This design was run with modified .lib files in place of the original ASAP7 PDK's. Gate delays, capacitances and power were changed (see the excerpt below), so these are not the results of the original ASAP7. The PDK's .lef, .gds and wire RC files are unchanged.

[config.mk]
export PLATFORM = asap7
export DESIGN_NAME = port_stats_meter
export DESIGN_NICKNAME = d
export VERILOG_FILES = /design/src/rtl/port_stats_meter.sv
export SDC_FILE = /design/constraint.sdc
export NUM_CORES = 1
export LEC_CHECK = 0
export BUFFER_PORTS_ARGS = -buffer_cell BUFx2_ASAP7_75t_R
export CORE_AREA = 1.5 1.5 18 18.2
export CORNER = TC
export DETAILED_ROUTE_END_ITERATION = 10
export DIE_AREA = 0 0 19.5 19.7
export PLACE_DENSITY = 0.88
export SKIP_LAST_GASP = 1
export SYNTH_ARGS = -nofsm -noshare
export SYNTH_HDL_FRONTEND = slang
export SYNTH_SLANG_ARGS = --single-unit
export TC_NLDM_LIB_FILES = /design/modified/asap7sc7p5t_AO_RVT_TT_nldm_211120.lib /design/modified/asap7sc7p5t_INVBUF_RVT_TT_nldm_220122.lib /design/modified/asap7sc7p5t_OA_RVT_TT_nldm_211120.lib /design/modified/asap7sc7p5t_SIMPLE_RVT_TT_nldm_211120.lib /design/modified/asap7sc7p5t_SEQ_RVT_TT_nldm_220123.lib
export TNS_END_PERCENT = 100
[constraint.sdc]
# times in ps, capacitances in fF
create_clock -name clk -period 840 [get_ports clk]
set_clock_uncertainty 15 [all_clocks]
set_input_delay 210 -clock clk [delete_from_list [all_inputs] [get_ports clk]]
set_output_delay 210 -clock clk [all_outputs]
set_load 5 [all_outputs]
[src/rtl/port_stats_meter.sv]
// Per-interval port statistics: frames, bytes and peak latency accumulated over
// CLK_FREQ cycles, snapshotted to the outputs with a one-cycle update pulse.
module port_stats_meter #(
  parameter int unsigned CLK_FREQ = 156250000
) (
  input  logic        clk,
  input  logic        rst_n,
  input  logic        enable,
  input  logic        frame_end,
  input  logic [15:0] frame_len,
  input  logic        lat_valid,
  input  logic [23:0] lat_value,
  output logic [31:0] pps,
  output logic [31:0] throughput,
  output logic [23:0] latency,
  output logic        update
);

  localparam logic [31:0] TICK_VAL = 32'(CLK_FREQ - 1);

  logic [31:0] timer_r;
  logic [31:0] frm_acc_r;
  logic [31:0] byte_acc_r;
  logic [23:0] lat_max_r;

  logic        tick_s;
  logic [31:0] frm_nxt_s;
  logic [31:0] byte_nxt_s;
  logic [23:0] lat_nxt_s;

  // Once an accumulator hits all-ones it stays there until the snapshot clears it.
  function automatic logic [31:0] sat_add(input logic [31:0] a, input logic [31:0] b);
    logic [32:0] sum;
    sum = {1'b0, a} + {1'b0, b};
    return sum[32] ? 32'hFFFF_FFFF : sum[31:0];
  endfunction

  // Accumulator values including this cycle's strobes; shared by tick and non-tick paths.
  always_comb begin
    tick_s = (timer_r == TICK_VAL);
    if (frame_end) begin
      frm_nxt_s  = sat_add(frm_acc_r, 32'd1);
      byte_nxt_s = sat_add(byte_acc_r, {16'h0000, frame_len});
    end else begin
      frm_nxt_s  = frm_acc_r;
      byte_nxt_s = byte_acc_r;
    end
    if (lat_valid && (lat_value > lat_max_r)) begin
      lat_nxt_s = lat_value;
    end else begin
      lat_nxt_s = lat_max_r;
    end
  end

  // Interval timer, accumulators and output snapshot.
  always_ff @(posedge clk) begin
    if (!rst_n) begin
      timer_r    <= 32'd0;
      frm_acc_r  <= 32'd0;
      byte_acc_r <= 32'd0;
      lat_max_r  <= 24'd0;
      pps        <= 32'd0;
      throughput <= 32'd0;
      latency    <= 24'd0;
      update     <= 1'b0;
    end else if (!enable) begin
      // Disabled: partial interval is dropped, last snapshot is kept.
      timer_r    <= 32'd0;
      frm_acc_r  <= 32'd0;
      byte_acc_r <= 32'd0;
      lat_max_r  <= 24'd0;
      update     <= 1'b0;
    end else if (tick_s) begin
      timer_r    <= 32'd0;
      pps        <= frm_nxt_s;
      throughput <= byte_nxt_s;
      latency    <= lat_nxt_s;
      frm_acc_r  <= 32'd0;
      byte_acc_r <= 32'd0;
      lat_max_r  <= 24'd0;
      update     <= 1'b1;
    end else begin
      timer_r    <= timer_r + 32'd1;
      frm_acc_r  <= frm_nxt_s;
      byte_acc_r <= byte_nxt_s;
      lat_max_r  <= lat_nxt_s;
      update     <= 1'b0;
    end
  end

endmodule

[asap7_excerpts/config.mk]
# From asap7/config.mk (excerpt)
# A value set with ?= is a default, which the design's own settings replace.
export DONT_USE_CELLS          = *x1p*_ASAP7* *xp*_ASAP7*
export DONT_USE_CELLS          += SDF* ICG*
export PLACE_DENSITY ?= 0.60
export MIN_ROUTING_LAYER       ?= M2
export MIN_CLK_ROUTING_LAYER   ?= M4
export MAX_ROUTING_LAYER       ?= M7
[asap7_excerpts/tech.lef]
# From asap7/lef/asap7_tech_1x_201209.lef (excerpt)
LAYER M2
  TYPE ROUTING ;
  DIRECTION HORIZONTAL ;
  WIDTH 0.018 ;
  PITCH 0.045 0.036 ;
END M2
LAYER M3
  TYPE ROUTING ;
  DIRECTION VERTICAL ;
  PITCH 0.036 ;
  WIDTH 0.018 ;
END M3
LAYER M4
  TYPE ROUTING ;
  DIRECTION HORIZONTAL ;
  PITCH 0.048 ;
  WIDTH 0.024 ;
END M4
LAYER M5
  TYPE ROUTING ;
  DIRECTION VERTICAL ;
  PITCH 0.048 ;
  WIDTH 0.024 ;
END M5
LAYER M6
  TYPE ROUTING ;
  DIRECTION HORIZONTAL ;
  PITCH 0.064 ;
  WIDTH 0.032 ;
END M6
LAYER M7
  TYPE ROUTING ;
  DIRECTION VERTICAL ;
  PITCH 0.064 ;
  WIDTH 0.032 ;
  TYPE ROUTING ;
  DIRECTION VERTICAL ;
END M7
# From asap7/lef/asap7sc7p5t_28_R_1x_220121a.lef (excerpt)
SITE asap7sc7p5t
  CLASS CORE ;
  SIZE 0.054 BY 0.270 ;
END asap7sc7p5t
[asap7_excerpts/setRC.tcl]
# From asap7/setRC.tcl (excerpt)
# Resistance in kohm and capacitance in fF, per um of wire. Final timing uses extracted values instead.
set_layer_rc -layer M2 -resistance 4.62311E-02 -capacitance 1.84542E-01
set_layer_rc -layer M3 -resistance 3.63251E-02 -capacitance 1.53955E-01
set_layer_rc -layer M4 -resistance 2.03083E-02 -capacitance 1.89434E-01
set_layer_rc -layer M5 -resistance 1.93005E-02 -capacitance 1.71593E-01
set_layer_rc -layer M6 -resistance 1.18619E-02 -capacitance 1.76146E-01
set_layer_rc -layer M7 -resistance 1.25311E-02 -capacitance 1.47030E-01
set_wire_rc -signal -resistance 3.23151E-02 -capacitance 1.73323E-01
set_wire_rc -clock -resistance 5.13971E-02 -capacitance 1.44549E-01
[asap7_excerpts/modified/cells.lib]
/* Modified .lib (not the original ASAP7 values) */
/* An excerpt, not the whole library; the values are the modified ones that the flow read. Cells:
   for some kinds of gate, the type with the most total area after synthesis (run 1). Some cells of
   the worst setup path after synthesis (run 1) are included. Delay tables are given for some arcs
   of that path, cut to the rows and columns near its slews and loads. Of an arc's conditions, only
   those that set its delay on the path are kept. Further tables are examples, with their first few
   index points only. All files have the units and conditions of the first. Other cells, attributes
   and tables are omitted. */
/* /design/modified/asap7sc7p5t_AO_RVT_TT_nldm_211120.lib (modified) */
library (asap7sc7p5t_AO_RVT_TT_nldm_211120) {
  delay_model : table_lookup;
  capacitive_load_unit (1,ff);
  leakage_power_unit : "1pW";
  time_unit : "1ps";
  voltage_unit : "1V";
  nom_voltage : 0.7;
  lu_table_template (delay_template_7x7_x1) {
    variable_1 : input_net_transition;
    variable_2 : total_output_net_capacitance;
  }
  cell (AO21x1_ASAP7_75t_R) {
    area : 0.08748;
    leakage_power () {
      value : 58.2398;
    }
    pin (Y) {
      direction : output;
      function : "(A1 * A2) + (B)";
      timing () {
        related_pin : "B";
        timing_sense : positive_unate;
        timing_type : combinational;
        when : "(!A1 * A2)";
        cell_rise (delay_template_7x7_x1) {
          index_1 ("40, 80");
          index_2 ("1.44, 2.88, 5.76");
          values ( \
            "37.895, 46.6081, 63.5408", \
            "46.2877, 54.9442, 71.8976" \
          );
        }
      }
    }
    pin (A1) {
      direction : input;
      capacitance : 0.622748;
    }
    pin (A2) {
      direction : input;
      capacitance : 0.638422;
    }
    pin (B) {
      direction : input;
      capacitance : 0.639225;
    }
  }
}
/* /design/modified/asap7sc7p5t_INVBUF_RVT_TT_nldm_220122.lib (modified) */
library (asap7sc7p5t_INVBUF_RVT_TT_nldm_211120) {
  lu_table_template (delay_template_7x7_x1) {
    variable_1 : input_net_transition;
    variable_2 : total_output_net_capacitance;
  }
  cell (BUFx2_ASAP7_75t_R) {
    area : 0.0729;
    leakage_power () {
      value : 70.9415;
    }
    pin (Y) {
      direction : output;
      function : "A";
      timing () {
        related_pin : "A";
        timing_sense : positive_unate;
        timing_type : combinational;
        cell_rise (delay_template_7x7_x1) {
          index_1 ("40, 80, 160");
          index_2 ("2.88, 5.76");
          values ( \
            "49.664, 59.3966", \
            "61.5808, 71.384", \
            "77.5517, 87.5154" \
          );
        }
      }
    }
    pin (A) {
      direction : input;
      capacitance : 0.432766;
    }
  }
  cell (INVx1_ASAP7_75t_R) {
    area : 0.04374;
    leakage_power () {
      value : 36.3227;
    }
    pin (Y) {
      direction : output;
      function : "!A";
      timing () {
        related_pin : "A";
        timing_sense : negative_unate;
        timing_type : combinational;
        cell_rise (delay_template_7x7_x1) {
          index_1 ("5, 10, 20");
          index_2 ("0.72, 1.44");
          values ( \
            "10.5679, 15.0571", \
            "13.31, 17.7723", \
            "17.7376, 23.361" \
          );
        }
      }
    }
    pin (A) {
      direction : input;
      capacitance : 0.588932;
    }
  }
}
/* /design/modified/asap7sc7p5t_OA_RVT_TT_nldm_211120.lib (modified) */
library (asap7sc7p5t_OA_RVT_TT_nldm_211120) {
  lu_table_template (delay_template_7x7_x1) {
    variable_1 : input_net_transition;
    variable_2 : total_output_net_capacitance;
  }
  power_lut_template (power_template_7x7_x1) {
    variable_1 : input_transition_time;
    variable_2 : total_output_net_capacitance;
  }
  cell (OA21x2_ASAP7_75t_R) {
    area : 0.10206;
    leakage_power () {
      value : 85.3546;
    }
    pin (Y) {
      direction : output;
      function : "(A1 * B) + (A2 * B)";
      timing () {
        related_pin : "A1";
        timing_sense : positive_unate;
        timing_type : combinational;
        cell_rise (delay_template_7x7_x1) {
          index_1 ("40, 80");
          index_2 ("1.44, 2.88, 5.76");
          values ( \
            "32.9917, 36.8744, 43.5624", \
            "41.0464, 45.0335, 51.791" \
          );
        }
      }
      internal_power () {
        related_pin : "B";
        when : "(!A1 * A2)";
        rise_power (power_template_7x7_x1) {
          index_1 ("5, 10, 20");
          index_2 ("1.44, 2.88, 5.76");
          values ( \
            "0.240285, 0.251896, 0.263677", \
            "0.235162, 0.246424, 0.258506", \
            "0.229373, 0.234587, 0.247709" \
          );
        }
      }
    }
    pin (A1) {
      direction : input;
      capacitance : 0.538043;
    }
    pin (A2) {
      direction : input;
      capacitance : 0.567344;
    }
    pin (B) {
      direction : input;
      capacitance : 0.555474;
    }
  }
}
/* /design/modified/asap7sc7p5t_SIMPLE_RVT_TT_nldm_211120.lib (modified) */
library (asap7sc7p5t_SIMPLE_RVT_TT_nldm_211120) {
  lu_table_template (delay_template_7x7_x1) {
    variable_1 : input_net_transition;
    variable_2 : total_output_net_capacitance;
  }
  power_lut_template (power_template_7x7_x1) {
    variable_1 : input_transition_time;
    variable_2 : total_output_net_capacitance;
  }
  cell (AND2x2_ASAP7_75t_R) {
    area : 0.08748;
    leakage_power () {
      value : 79.3866;
    }
    pin (Y) {
      direction : output;
      function : "(A * B)";
      timing () {
        related_pin : "B";
        timing_sense : positive_unate;
        timing_type : combinational;
        cell_rise (delay_template_7x7_x1) {
          index_1 ("10, 20, 40");
          index_2 ("1.44, 2.88, 5.76");
          values ( \
            "37.4548, 43.8724, 55.0339", \
            "42.8804, 49.2506, 60.4452", \
            "51.9504, 58.4764, 69.7999" \
          );
        }
      }
    }
    pin (A) {
      direction : input;
      capacitance : 0.45916;
    }
    pin (B) {
      direction : input;
      capacitance : 0.500006;
    }
  }
  cell (FAx1_ASAP7_75t_R) {
    area : 0.20412;
    pin (CON) {
      direction : output;
      function : "(!A * !B) + (!A * !CI) + (!B * !CI)";
      timing () {
        related_pin : "CI";
        timing_sense : negative_unate;
        timing_type : combinational;
        when : "(!A * B)";
        cell_rise (delay_template_7x7_x1) {
          index_1 ("20, 40");
          index_2 ("0.72, 1.44, 2.88");
          values ( \
            "31.1719, 39.1268, 54.5369", \
            "39.8016, 48.0383, 63.4557" \
          );
        }
      }
    }
    pin (SN) {
      direction : output;
      function : "(A * B * !CI) + (A * !B * CI) + (!A * B * CI) + (!A * !B * !CI)";
    }
    pin (A) {
      direction : input;
      capacitance : 1.80869;
    }
    pin (B) {
      direction : input;
      capacitance : 1.97674;
    }
    pin (CI) {
      direction : input;
      capacitance : 1.47952;
    }
  }
  cell (MAJx2_ASAP7_75t_R) {
    area : 0.13122;
    leakage_power () {
      value : 112.085;
    }
    pin (Y) {
      direction : output;
      function : "(A * B) + (A * C) + (B * C)";
    }
    pin (A) {
      direction : input;
      capacitance : 0.591642;
    }
    pin (B) {
      direction : input;
      capacitance : 1.11643;
    }
    pin (C) {
      direction : input;
      capacitance : 0.94942;
    }
  }
  cell (NAND2x1_ASAP7_75t_R) {
    area : 0.08748;
    leakage_power () {
      value : 61.1278;
    }
    pin (Y) {
      direction : output;
      function : "(!A) + (!B)";
      timing () {
        related_pin : "B";
        timing_sense : negative_unate;
        timing_type : combinational;
        cell_fall (delay_template_7x7_x1) {
          index_1 ("5, 10");
          index_2 ("1.44, 2.88");
          values ( \
            "16.2804, 24.1039", \
            "19.3161, 27.0993" \
          );
        }
      }
    }
    pin (A) {
      direction : input;
      capacitance : 0.841656;
    }
    pin (B) {
      direction : input;
      capacitance : 0.841781;
    }
  }
  cell (NOR2x1_ASAP7_75t_R) {
    area : 0.08748;
    leakage_power () {
      value : 40.2108;
    }
    pin (Y) {
      direction : output;
      function : "(!A * !B)";
      timing () {
        related_pin : "A";
        timing_sense : negative_unate;
        timing_type : combinational;
        cell_rise (delay_template_7x7_x1) {
          index_1 ("5, 10, 20");
          index_2 ("0.72, 1.44, 2.88");
          values ( \
            "10.3507, 13.4797, 19.6439", \
            "12.0276, 15.1813, 21.3775", \
            "14.69, 18.1993, 24.4288" \
          );
        }
      }
    }
    pin (A) {
      direction : input;
      capacitance : 1.05143;
    }
    pin (B) {
      direction : input;
      capacitance : 1.06804;
    }
  }
  cell (OR3x1_ASAP7_75t_R) {
    area : 0.08748;
    leakage_power () {
      value : 44.4539;
    }
    pin (Y) {
      direction : output;
      function : "(A) + (B) + (C)";
      timing () {
        related_pin : "A";
        timing_sense : positive_unate;
        timing_type : combinational;
        cell_rise (delay_template_7x7_x1) {
          index_1 ("5, 10, 20");
          index_2 ("0.72, 1.44, 2.88");
          values ( \
            "14.3691, 17.6742, 23.9552", \
            "16.1788, 19.4777, 25.7686", \
            "19.2838, 22.5907, 28.8885" \
          );
        }
      }
    }
    pin (A) {
      direction : input;
      capacitance : 0.573764;
    }
    pin (B) {
      direction : input;
      capacitance : 0.53647;
    }
    pin (C) {
      direction : input;
      capacitance : 0.536748;
    }
  }
  cell (XNOR2x2_ASAP7_75t_R) {
    area : 0.16038;
    leakage_power () {
      value : 167.941;
    }
    pin (Y) {
      direction : output;
      function : "(A * B) + (!A * !B)";
      timing () {
        related_pin : "A";
        timing_sense : positive_unate;
        timing_type : combinational;
        when : "B";
        cell_rise (delay_template_7x7_x1) {
          index_1 ("5, 10, 20");
          index_2 ("1.44, 2.88, 5.76");
          values ( \
            "22.5675, 26.3761, 32.9167", \
            "23.7574, 27.5655, 34.1074", \
            "26.0743, 29.8697, 36.3873" \
          );
        }
      }
      internal_power () {
        related_pin : "B";
        when : "!A";
        rise_power (power_template_7x7_x1) {
          index_1 ("5, 10, 20");
          index_2 ("1.44, 2.88");
          values ( \
            "0.548454, 0.557232", \
            "0.54402, 0.552434", \
            "0.53749, 0.545905" \
          );
        }
      }
    }
    pin (A) {
      direction : input;
      capacitance : 1.06992;
    }
    pin (B) {
      direction : input;
      capacitance : 1.03438;
    }
  }
}
/* /design/modified/asap7sc7p5t_SEQ_RVT_TT_nldm_220123.lib (modified) */
library (asap7sc7p5t_SEQ_RVT_TT_nldm_220123) {
  lu_table_template (delay_template_7x7) {
    variable_1 : input_net_transition;
    variable_2 : total_output_net_capacitance;
  }
  power_lut_template (passive_power_template_7x1) {
    variable_1 : input_transition_time;
  }
  cell (DFFHQNx1_ASAP7_75t_R) {
    area : 0.2916;
    leakage_power () {
      value : 112.571;
    }
    pin (QN) {
      direction : output;
      function : "IQN";
      timing () {
        related_pin : "CLK";
        timing_sense : non_unate;
        timing_type : rising_edge;
        cell_rise (delay_template_7x7) {
          index_1 ("5, 10, 20");
          index_2 ("0.72, 1.44, 2.88");
          values ( \
            "71.2661, 78.6729, 90.7362", \
            "73.8892, 81.3043, 93.3703", \
            "78.8418, 86.2591, 98.3236" \
          );
        }
      }
    }
    pin (CLK) {
      direction : input;
      capacitance : 0.403526;
      internal_power () {
        when : "(!D * !QN)";
        fall_power (passive_power_template_7x1) {
          index_1 ("5, 10");
          values ( \
            "0.849279, 0.844199" \
          );
        }
      }
    }
    pin (D) {
      direction : input;
      capacitance : 0.474999;
    }
    ff (IQN,IQNN) {
      clocked_on : "CLK";
      next_state : "!D";
    }
  }
}
# results with the modified .lib
# == After elaboration in Yosys (flattened, before gate mapping) ==
# Index checks and enable logic that the tools add are counted.
# word_totals
register_bits,209
input_bits,45
out_inout_bits,89
word_cells,25
# op_classes
n_addsub,3
order_cmp,1
n_eq_ne,1
n_mux,6
bitwise,2
n_reduce_logical,4
# op_table
op,count
$mux W32,4
$add A32 B1 Y33 const B,1
$add A32 B16 Y33,1
$add A32 B1 Y32 const B,1
$eq A32 B28 Y1 const B,1
$gt A24 B24 Y1,1
$mux W24,1
$reduce_and A2 Y1,2
$reduce_or A3 Y1,1
$not A1 Y1,2
$logic_and A1 B1 Y1,1
$mux W1,1

# == Logic depth before layout (Yosys ltp) ==
# Gate-level depths: netlist (run 1).
# logic_depth
ltp_word,3
ltp_mapped,12
ltp_nobuf,11

# == Worst setup path after synthesis (run 1) ==
# No wires, ideal clock.
# synth_timing
kind,input-to-reg
start,in frame_len[0]
end,reg byte_acc_r[9]
setup_time_ps,31.7
arrival_time_ps,672.2
t_required_ps,793.3
setup_slack_ps,121.1
cell_stages,11
n_path_buf,1
cell_sequence,NAND2x1 > FAx1 > AO21x1 > AO211x2 > AND2x2 > AO221x1 > AO221x1 > BUFx2 > OA21x2 > OA22x2 > AND2x2
# synth_between
elab_chain_cells,3
# synth_rtl
element,line,text
start: declaration,10,"input logic [15:0] frame_len,"
$add A32 B16 Y33,34,"sum = {1'b0, a} + {1'b0, b};"
$mux W32,35,return sum[32] ? 32'hFFFF_FFFF : sum[31:0];
$mux W32,41,if (frame_end) begin
end signal: assignment,85,byte_acc_r <= byte_nxt_s;
end: declaration,23,logic [31:0] byte_acc_r;
# Every way passes these cells.
# A chain may end at the register's enable or synchronous reset.

# == Final worst setup path (run 1) ==
# layout_timing
start,reg timer_r[28]
end,reg pps[7]
# layout_between
elab_chain_cells,2
# layout_rtl
element,line,text
start: declaration,21,logic [31:0] timer_r;
start signal: assignment,83,timer_r <= timer_r + 32'd1;
$eq A32 B28 Y1,40,tick_s = (timer_r == TICK_VAL);
$reduce_and A2 Y1 (no line),n/a,
end signal: assignment,75,pps <= frm_nxt_s;
end: declaration,13,"output logic [31:0] pps,"
# Every way passes these cells.

# == Use of the excerpt's cells after synthesis (run 1) ==
# synth_cell_usage
lib_cell,count,total_area_um2
DFFHQNx1,209,60.944
OA21x2,99,10.104
XNOR2x2,59,9.462
AND2x2,103,9.010
AO21x1,102,8.923
INVx1,129,5.642
NAND2x1,62,5.424
BUFx2,62,4.520
NOR2x1,51,4.461
OR3x1,47,4.112
MAJx2,6,0.787
FAx1,1,0.204
other types (30),310,36.013
all cells,1240,159.607

# == Worst setup path after synthesis (run 1), arc by arc ==
# No wires, ideal clock.
# synth_path_start
kind,input-to-reg
input_arrival_ps,210.0
# synth_arcs
lib_cell,pins,edges,in_slew_ps,fanout,load_cap_fF,cell_delay_ps
NAND2x1,B -> Y,rise -> fall,0.0,1,1.48,13.5
FAx1,CI -> CON,fall -> rise,30.3,2,1.67,46.2
AO21x1,B -> Y,rise -> rise,73.7,2,1.44,45.0
AO211x2,A1 -> Y,rise -> rise,26.6,3,1.55,50.0
AND2x2,B -> Y,rise -> rise,20.3,2,1.61,43.8
AO221x1,B1 -> Y,rise -> rise,22.6,2,1.61,48.4
AO221x1,B1 -> Y,rise -> rise,31.1,7,3.38,63.3
BUFx2,A -> Y,rise -> rise,52.5,10,5.54,62.4
OA21x2,A1 -> Y,rise -> rise,46.1,1,0.49,31.6
OA22x2,B1 -> Y,rise -> rise,9.6,2,1.07,23.7
AND2x2,B -> Y,rise -> rise,12.2,1,0.48,34.4
# synth_capture
arrival_time_ps,672.2
t_required_ps,793.3
setup_slack_ps,121.1

# results with the modified .lib
==> metrics, run 1 <==
io pins 134; Max transition margin 26.55%; dpl cells around 1400; Cell Rows 61; nets 1389; share of cells above drive strength 1 43.86%; worst path cell trace AND4x1 -> AND5x1 -> AND5x1 -> AND4x2 -> NAND2x1 -> BUFx3 -> OA211x2; vias 11275; antenna-violating nets left 0; WL/cell 2.102 microns; Hold/Removal Path Class reg -> reg; Vert. Die Dim 19.70 microns; final setup fails 0; Layout fillers 1372; clock sinks 209; Max Fanout on Critical Path 19; Post-CTS Resized 0; Most common cell on crit path AND5x1; Clock Pin Slew Worst Setup and Hold Paths 24 ps; Mapped Area 159.6 sq um; area leader, netlist DFFHQNx1; Worst Setup End Kind flop; leading post-synthesis cells by cell area DFFHQNx1 (38%), OA21x2 (6.3%), XNOR2x2 (5.9%); Max Freq 1424 MHz; synthesized instance count 1240; Core ar. ~270 sq um; number of hold violations in the final report 0; Area Growth Syn to Fin 9.693%; routability cong. 0.5819; Worst Tran Pin Value between 200 and 250 ps; warning count from the yosys run 1; Async SR Flop Fraction 0%; post-DR vias/cell 7.603; CP max stage cell DFFHQNx1; GRT Residual Overflow 0; post-CTS setup buffer count 0; sequential area share after synthesis 38.18%; CTS tree built; crit start category flop; Global Route Usage Sum 9.427%; total CTS buffers 28; Pre-Repair DR Iteration Count 4; CP bufs+invs 1; MaxCap Viol Count 0; Synth top area share 38.18%; #FFs+latches synth 209; Final TNS setup 0 ps; fin crit share 83.59%; Inserted Diodes 0; Avg Cell Area, Syn around 0.13 sq um; Final HPWL DP between 2000 and 2500 microns; maximum number of pins on one net before global-route repair ~80; CP max stage delay 112 ps; hold_buf cts 0; unrepaired setup endpoints after global routing no; Top delay family on crit path simple AND/OR/NAND/NOR gates; Root Driver BUFx4; Distinct cells, synth 42; final WL between 3000 and 4000 microns; peak supply drop 3.655 mV; Syn Nets 1286; min cycle time layout around 700 ps; Critical Path RT 979 ps; Leak Pwr 0.09133 uW; PwrDens 4689 nW/um^2; Port Buffers 133; initial DRC count 321; htree depth 1; status finished, final reports clean; final std cells w/o fill 1483; die area about 380 sq um; Critical Path AT 841 ps; die width about 20 microns; Setup CP Type reg -> reg; Initial Utilization between 50% and 60%; Post-synth top flop DFFHQNx1; Skew-Pair Late Insertion Delay 164 ps; clk buf depth 3; vias in the first global route around 11000; first-pass GRT wire length approximately 5000 microns; drc violations 0; final-report max-slew violation count 0
[layout by cell type (no fill, tap or decap), types with 3 or more instances in the layout]
cell type | netlist | final
BUFx2 | 62 | 142
INVx2 | 1 | 3
AND5x1 | 7 | 7
NOR2x1 | 51 | 51
AND2x2 | 103 | 103
NAND2x1 | 62 | 62
OA211x2 | 62 | 62
AO32x1 | 9 | 9
AOI21x1 | 4 | 4
BUFx4 | 0 | 3
XOR2x2 | 20 | 20
AND3x1 | 46 | 46
OR3x1 | 47 | 47
BUFx4f | 0 | 7
MAJx2 | 6 | 6
NOR3x1 | 3 | 3
AND4x1 | 13 | 13
BUFx3 | 9 | 10
DFFHQNx1 | 209 | 209
OR5x1 | 14 | 14
AO221x1 | 5 | 5
INVx1 | 129 | 129
AO21x1 | 102 | 102
XNOR2x2 | 59 | 59
AO211x2 | 4 | 4
OR2x2 | 30 | 30
OAI21x1 | 21 | 21
BUFx8 | 0 | 25
OA21x2 | 99 | 99
OR4x1 | 19 | 19
OA22x2 | 11 | 11
AO22x1 | 16 | 16
[synthesized netlist by cell type (all sizes together), types with 21 or more instances]
cell,instances
BUF,71
OR2,30
NAND2,63
OA211,62
NOR2,52
OAI21,21
XNOR2,59
AO21,102
INV,130
DFFHQN,209
AND3,47
AND2,104
OA21,99
OR3,47
[state kept, by name, indices dropped and copies added (netlist names)]
| name | cells |
|---|---|
| byte_acc_r | 32 |
| frm_acc_r | 32 |
| pps | 32 |
| throughput | 32 |
| timer_r | 32 |
| lat_max_r | 24 |
| latency | 24 |
| update | 1 |
[report_power, final]
group          total (uW)  internal [uW]  switching, uW
logic                66.0           36.0           29.9
registers             440            437           2.89
clock network         315            222           92.7
[tightest hold or removal path, delay by kind of cell, from the launching register on]
| family | cells | cell delay (ps) |
|---|---|---|
| AOI/OAI and AO/OA | 2 | 46 |
| DFF | 1 | 84 |
[cell type report]
class,instances,area (sq um),area share [%]
Multi-Input combinational cell,830,87.66,50.07
Tap cell,122,3.558,2.032
Clock buffer,45,6.226,3.556
Clock inverter,3,0.2041,0.1166
Inverter,130,5.701,3.256
Timing Repair Buffer,144,10.79,6.163
Sequential cell,209,60.94,34.81
[routing by layer]
layer	routed length, microns	part of all wire (%)	vias up	GRT usage, %
M1	-	-	4447	-
M2	1144	37	6077	20.85
M3	1500	48	619	19.24
M4	360	12	132	3.514
M5	112	3.6	0	2.299
M6	0	0	0	0
M7	0	0	-	0
[kinds of logic (layout without fill, tap and decap cells)]
kind of cell    count (synthesis)  after routing  synth area share [%]
xor+xnor                       79             79                 7.938
flops                         209            209                 38.18
simple gates                  403            403                 23.15
fa+ha+maj                       7              7                0.6212
compound gates                341            341                 23.21
buf+inv                       201            322                 6.897
[path summary, 6_finish.rpt]
check	start	endpoint	slack (ps)	cells after the start
max reg2reg	timer_r[28]	pps[7]	138	7
min	frm_acc_r[31]	pps[31]	88	2
max	timer_r[28]	pps[7]	138	7
min reg2reg	frm_acc_r[31]	pps[31]	88	2
[through the flow]
step | power [uW] | utilization, % | worst slack [ps] | hold slack [ps] | area (sq um)
2_1_floorplan | 515.3 | - | 121.1 | 85.05 | 159.6
3_3_place_gp | 523.8 | 62.17 | 84.67 | 88.07 | 168.6
3_5_place_dp | 524.7 | 62.17 | 74.77 | 87.50 | 168.6
4_1_cts | 822.9 | 64.54 | 139.3 | 86.65 | 175.1
5_1_grt | 836.7 | 64.54 | 117.4 | 81.12 | 175.1
6_report | 821.0 | 64.54 | 137.8 | 87.78 | 175.1
No activity file was read; power rests on OpenSTA's default activity.
==> run 2: changes to the inputs <==
clock period = 653 ps   (was 840 ps; I/O delays follow)
# results with the modified .lib
==> metrics, run 2 (same netlist as run 1, synthesis figures left out) <==
Final HPWL DP 2337 microns (was 2244 microns); M4 GRT Util 3.153% (was 3.514%); total CTS buffers 27 (was 28); die area 384.2 sq um (unchanged); die width 19.50 microns (unchanged); clock network fraction of total power 39.2% (was 38.3%); GR Util M3 20.65% (was 19.24%); io pins 134 (unchanged); Internal Power 915.4 uW (was 695.3 uW); Worst Setup End Kind flop (unchanged); post-DR vias/cell 7.420 (was 7.603); Inserted Diodes 0 (unchanged); Critical Path RT 792 ps (was 979 ps); fin crit share 97.15% (was 83.59%); reg2reg end latency[18] (was pps[7]); most common cell after layout, fill and taps aside DFFHQNx1 (unchanged); GRT Residual Overflow 0 (unchanged); multi-input logic area 87.66 sq um (unchanged); Critical Path AT 774 ps (was 841 ps); worst hold slack 46.26 ps (was 87.78 ps); PwrDens 6005 nW/um^2 (was 4689 nW/um^2); clk buf depth 3 (unchanged); M2 GRT Util 21.83% (was 20.85%); reg2reg setup slack 19 ps (was 138 ps); Max transition margin 37.22% (was 26.55%); Skew-Pair Late Insertion Delay 164 ps (about the same); final WL 3243 microns (was 3118 microns); Sw Share 15.71% (was 15.29%); Core ar. 271.3 sq um (unchanged); crit start category flop (unchanged); busiest grt layer M2 (unchanged); cells on worst reg2reg path 7 (unchanged); dpl cell area 173.9 sq um (was 168.6 sq um); sequential power share 52.1% (was 53.6%); pre-CTS setup slack -43.90 ps (was 74.77 ps); clock sinks 209 (unchanged); Area Growth Syn to Fin 13.32% (was 9.693%); hold_buf cts 0 (unchanged); Global Route Usage Sum 9.893% (was 9.427%); drc violations 0 (unchanged); final setup fails 0 (unchanged); nets 1442 (was 1389); peak supply drop 4.436 mV (was 3.655 mV); Port Buffers 133 (unchanged); WHS Endpoint latency[9] (was pps[31]); vias in the first global route 10857 (was 10574); Root Driver BUFx4 (unchanged); most frequent cells in the layout DFFHQNx1 (209), BUFx2 (136), INVx1 (128) (was DFFHQNx1 (209), BUFx2 (142), INVx1 (129)); final setup margin 18.64 ps (was 137.8 ps); maximum number of pins on one net before global-route repair 90 (was 79); min cycle time layout 634.4 ps (was 702.2 ps); routability cong. 0.5815 (was 0.5819); Hold Startpoint lat_value[9] (was frm_acc_r[31]); antenna-violating nets left 0 (unchanged); htree depth 1 (unchanged); share of cells above drive strength 1 46.15% (was 43.86%); worst r2r src timer_r[4] (was timer_r[28]); final-report max-slew violation count 0 (unchanged); Cell Rows 61 (unchanged); CTS tree built (unchanged); Leak Pwr 0.09717 uW (was 0.09133 uW); Max Fanout on Critical Path 18 (was 19); M2 Wirelength 1181 microns (was 1144 microns); initial DRC count 346 (was 321); WL/cell 2.107 microns (was 2.102 microns); Final TNS setup 0 ps (unchanged); post-route design area 180.9 sq um (was 175.1 sq um); vias 11420 (was 11275); unrepaired setup endpoints after global routing no (unchanged); Hold Path Depth 3 (was 2); Worst Tran Pin Value 200.9 ps (was 235.1 ps); MaxCap Viol Count 0 (unchanged); Initial Utilization 58.84% (unchanged); Clock Pin Slew Worst Setup and Hold Paths 25 ps (was 24 ps); Setup CP Type reg -> reg (unchanged); number of hold violations in the final report 0 (unchanged); WL M4 359 microns (was 360 microns); status finished, final reports clean (unchanged); Pre-Repair DR Iteration Count 4 (unchanged); combinational share of power 8.7% (was 8.0%); Hold/Removal Path Class in -> reg (was reg -> reg); first-pass GRT wire length 5158 microns (was 4979 microns); Vert. Die Dim 19.70 microns (unchanged); routed wl M3 1578 microns (was 1500 microns); register area 60.94 sq um (unchanged); NetSw 170.7 uW (was 125.5 uW); Layout fillers 1331 (was 1372); Max Freq 1576 MHz (was 1424 MHz)
-- run 2: metrics by stage --
| stage | total power, uW | util, % | cells |
|---|---|---|---|
| after floorplan | 663.9 | - | 1240 |
| after global placement | 682.9 | 64.12 | 1488 |
| after detailed placement | 684.0 | 64.12 | 1488 |
| after CTS | 1087 | 66.64 | 1538 |
| after global routing | 1106 | 66.68 | 1539 |
| final | 1086 | 66.68 | 1539 |
-- run 2: worst max-delay path, cell delays in order, from the launching register on --
cell,delay (ps)
DFFHQNx1,102
AND4x1,68
AND5x1,75
AND5x1,82
AND4x1,82
NAND2x2,84
BUFx3,82
OA21x2,29
-- run 2: per-layer routing --
layer  vias up  part of all wire [%]
M2        6089                    36
M4         133                    11
M7           -                     0
M5           0                   3.8
M6           0                     0
M3         642                    49
M1        4556                     -
-- run 2: worst max-delay path by stage --
stage | cells after the start | start | slack [ps] | end
after global routing | 12 | byte_acc_r[0] | 0.2 | throughput[6]
after detailed placement | 12 | frame_len[0] | -44 | throughput[7]
after CTS | 12 | byte_acc_r[0] | 7 | throughput[7]
after global placement | 12 | frame_len[0] | -41 | throughput[6]
after floorplan | 11 | frame_len[0] | -1 | throughput[3]
final | 7 | timer_r[4] | 19 | latency[18]
-- run 2: layout make-up --
cell class	count	area share (%)
flip-flops and latches	209	33.70
clock inverters	10	0.3708
well taps	122	1.967
multi-input cells	830	48.46
repair buffers	198	8.932
clock buffers	40	3.410
inverters	130	3.160
-- run 2: timing repair --
item | CTS | global route
setup buffers | 0 | 1
setup endpoints to repair | 0 | 14
gates resized for setup | 0 | 1
-- run 2: power groups by stage --
stage               sequential, uW  combinational (uW)  clock, uW
finish                         566                94.3        426
global route                   566                97.7        442
CTS                            566                93.9        427
detailed placement             590                93.5          0
global placement               590                92.5          0
floorplan                      590                73.8          0
==> run 3: changes to the inputs <==
CELL_PAD_IN_SITES_DETAIL_PLACEMENT = 0   (was default)
CELL_PAD_IN_SITES_GLOBAL_PLACEMENT = 2   (was default)
CORE_AREA = 1.5 1.5 21.9 22.1   (was 1.5 1.5 18 18.2)
DIE_AREA = 0 0 23.4 23.6   (was 0 0 19.5 19.7)
GPL_TIMING_DRIVEN = 0   (was default)
PLACE_DENSITY = 0.87   (was 0.88)
# results with the modified .lib
==> metrics, run 3 (same netlist as run 1, synthesis figures left out) <==
status finished, final reports clean (unchanged); Inserted Diodes 0 (unchanged); Initial Utilization 38.72% (was 58.84%); routed wl M3 1729 microns (was 1578 microns); nets 1464 (was 1442); maximum number of pins on one net before global-route repair 15 (was 90); most frequent cells in the layout DFFHQNx1 (209), BUFx2 (181), INVx1 (128) (was DFFHQNx1 (209), BUFx2 (136), INVx1 (128)); PwrDens 5953 nW/um^2 (was 6005 nW/um^2); CP bufs+invs 3 (was 1); Cell Rows 75 (was 61); drc violations 0 (unchanged); Worst Tran Pin Value 96.01 ps (was 200.9 ps); Max Freq 1543 MHz (was 1576 MHz); WL M4 298 microns (was 359 microns); Critical Path RT 801 ps (was 792 ps); WL/cell 2.332 microns (was 2.107 microns); Max transition margin 70.00% (was 37.22%); clock sinks 209 (unchanged); io pins 134 (unchanged); GRT Residual Overflow 0 (unchanged); Worst Setup End Kind flop (unchanged); Core ar. 412.3 sq um (was 271.3 sq um); Setup CP Type reg -> reg (unchanged); die width 23.40 microns (was 19.50 microns); first-pass GRT wire length 5565 microns (was 5158 microns); antenna-violating nets left 0 (unchanged); worst r2r src timer_r[28] (was timer_r[4]); Hold Startpoint lat_value[13] (was lat_value[9]); CP max stage cell AND4x2 (was DFFHQNx1); worst hold slack 45.17 ps (was 46.26 ps); Final HPWL DP 2760 microns (was 2337 microns); most common cell after layout, fill and taps aside DFFHQNx1 (unchanged); crit path launch timer_r[28] (was timer_r[4]); Top delay family on crit path simple AND/OR/NAND/NOR gates (unchanged); unrepaired setup endpoints after global routing yes (was no); fin crit share 99.25% (was 97.15%); peak supply drop 1.849 mV (was 4.436 mV); CP max stage delay 92 ps (was 102 ps); vias 11514 (was 11420); CTS tree built (unchanged); M2 Wirelength 1541 microns (was 1181 microns); die area 552.2 sq um (was 384.2 sq um); final setup fails 0 (unchanged); Max Fanout on Critical Path 10 (was 18); Hold/Removal Path Class in -> reg (unchanged); MaxCap Viol Count 0 (unchanged); clk buf depth 3 (unchanged); Vert. Die Dim 23.60 microns (was 19.70 microns); vias in the first global route 10478 (was 10857); post-DR vias/cell 7.246 (was 7.420); dpl cells 1517 (was 1488); final std cells w/o fill 1589 (was 1539); Global Route Usage Sum 7.718% (was 9.893%); crit start category flop (unchanged); Area Growth Syn to Fin 14.62% (was 13.32%); Leak Pwr 0.09784 uW (was 0.09717 uW); total CTS buffers 29 (was 27); Root Driver BUFx4 (unchanged); Critical Path AT 797 ps (was 774 ps); number of hold violations in the final report 0 (unchanged); min cycle time layout 648.1 ps (was 634.4 ps); final WL 3705 microns (was 3243 microns); final-report max-slew violation count 0 (unchanged); initial DRC count 224 (was 346); Final TNS setup 0 ps (unchanged); routability cong. 0.5652 (was 0.5815); htree depth 1 (unchanged); final core occ 44.37% (was 66.68%); worst path cell trace BUFx3 -> AND4x1 -> AND5x1 -> AND5x1 -> AND4x2 -> NOR2x2 -> BUFx6f -> BUFx3 -> AND2x2 (was AND4x1 -> AND5x1 -> AND5x1 -> AND4x1 -> NAND2x2 -> BUFx3 -> OA21x2); share of cells above drive strength 1 47.12% (was 46.15%); Pre-Repair DR Iteration Count 6 (was 4); Port Buffers 127 (was 133); Clock Pin Slew Worst Setup and Hold Paths 24 ps (was 25 ps); Skew-Pair Late Insertion Delay 172 ps (was 164 ps)
==> run 3: layer usage <==
metal  vias to the layer above  share of wire (%)  global-route usage [%]
M7                           -                  0                       0
M6                           0                  0                       0
M5                           0                3.6                   2.006
M4                         119                8.0                   2.345
M3                         512                 47                   15.51
M2                        6283                 42                   17.70
M1                        4600                  -                       -
==> run 3: metrics by stage <==
| step | instance area (sq um) | setup slack (ps) | total power (uW) |
|---|---|---|---|
| floorplan | 159.8 | -1.067 | 663.9 |
| global placement | 173.5 | -107.5 | 681.9 |
| detailed placement | 173.5 | -109.0 | 681.8 |
| CTS | 181.4 | -12.91 | 1093 |
| global route | 182.9 | -13.57 | 1113 |
| finish | 182.9 | 4.929 | 1089 |
==> run 3: final timing paths <==
kind         cells past startpoint       endpoint  slack (ps)
max reg2reg                      9  frm_acc_r[13]           5
max                              9  frm_acc_r[13]           5
min reg2reg                      2  throughput[4]          89
min                              3    latency[13]          45
==> run 3: area by class of cell <==
cell class	instances	area, sq um
Clock inverter	8	0.5249
Multi-Input combinational cell	830	87.79
Sequential cell	209	60.94
Inverter	130	5.715
Clock buffer	44	6.386
Timing Repair Buffer	147	11.14
Buffer	71	6.065
Tap cell	150	4.374
Fill cell	2167	229.3
==> run 3: power by group <==
part / internal (uW) / switching [uW] / total [uW]
clock: 300 / 130 / 429
combinational: 52.4 / 41.4 / 93.8
sequential: 563 / 3.30 / 566
total: 915 / 174 / 1090
==> run 3: what timing repair did <==
item	CTS	global route
pin swaps	5	8
cloned	0	2
hold buffers	0	0
setup buffers	8	10
endpoints found under the setup margin	96	129
resized for setup	11	18
==> run 3: tightest hold or removal path: stages <==
cell    delay (ps)
BUFx2           27
AO21x1          35
OA21x2          26
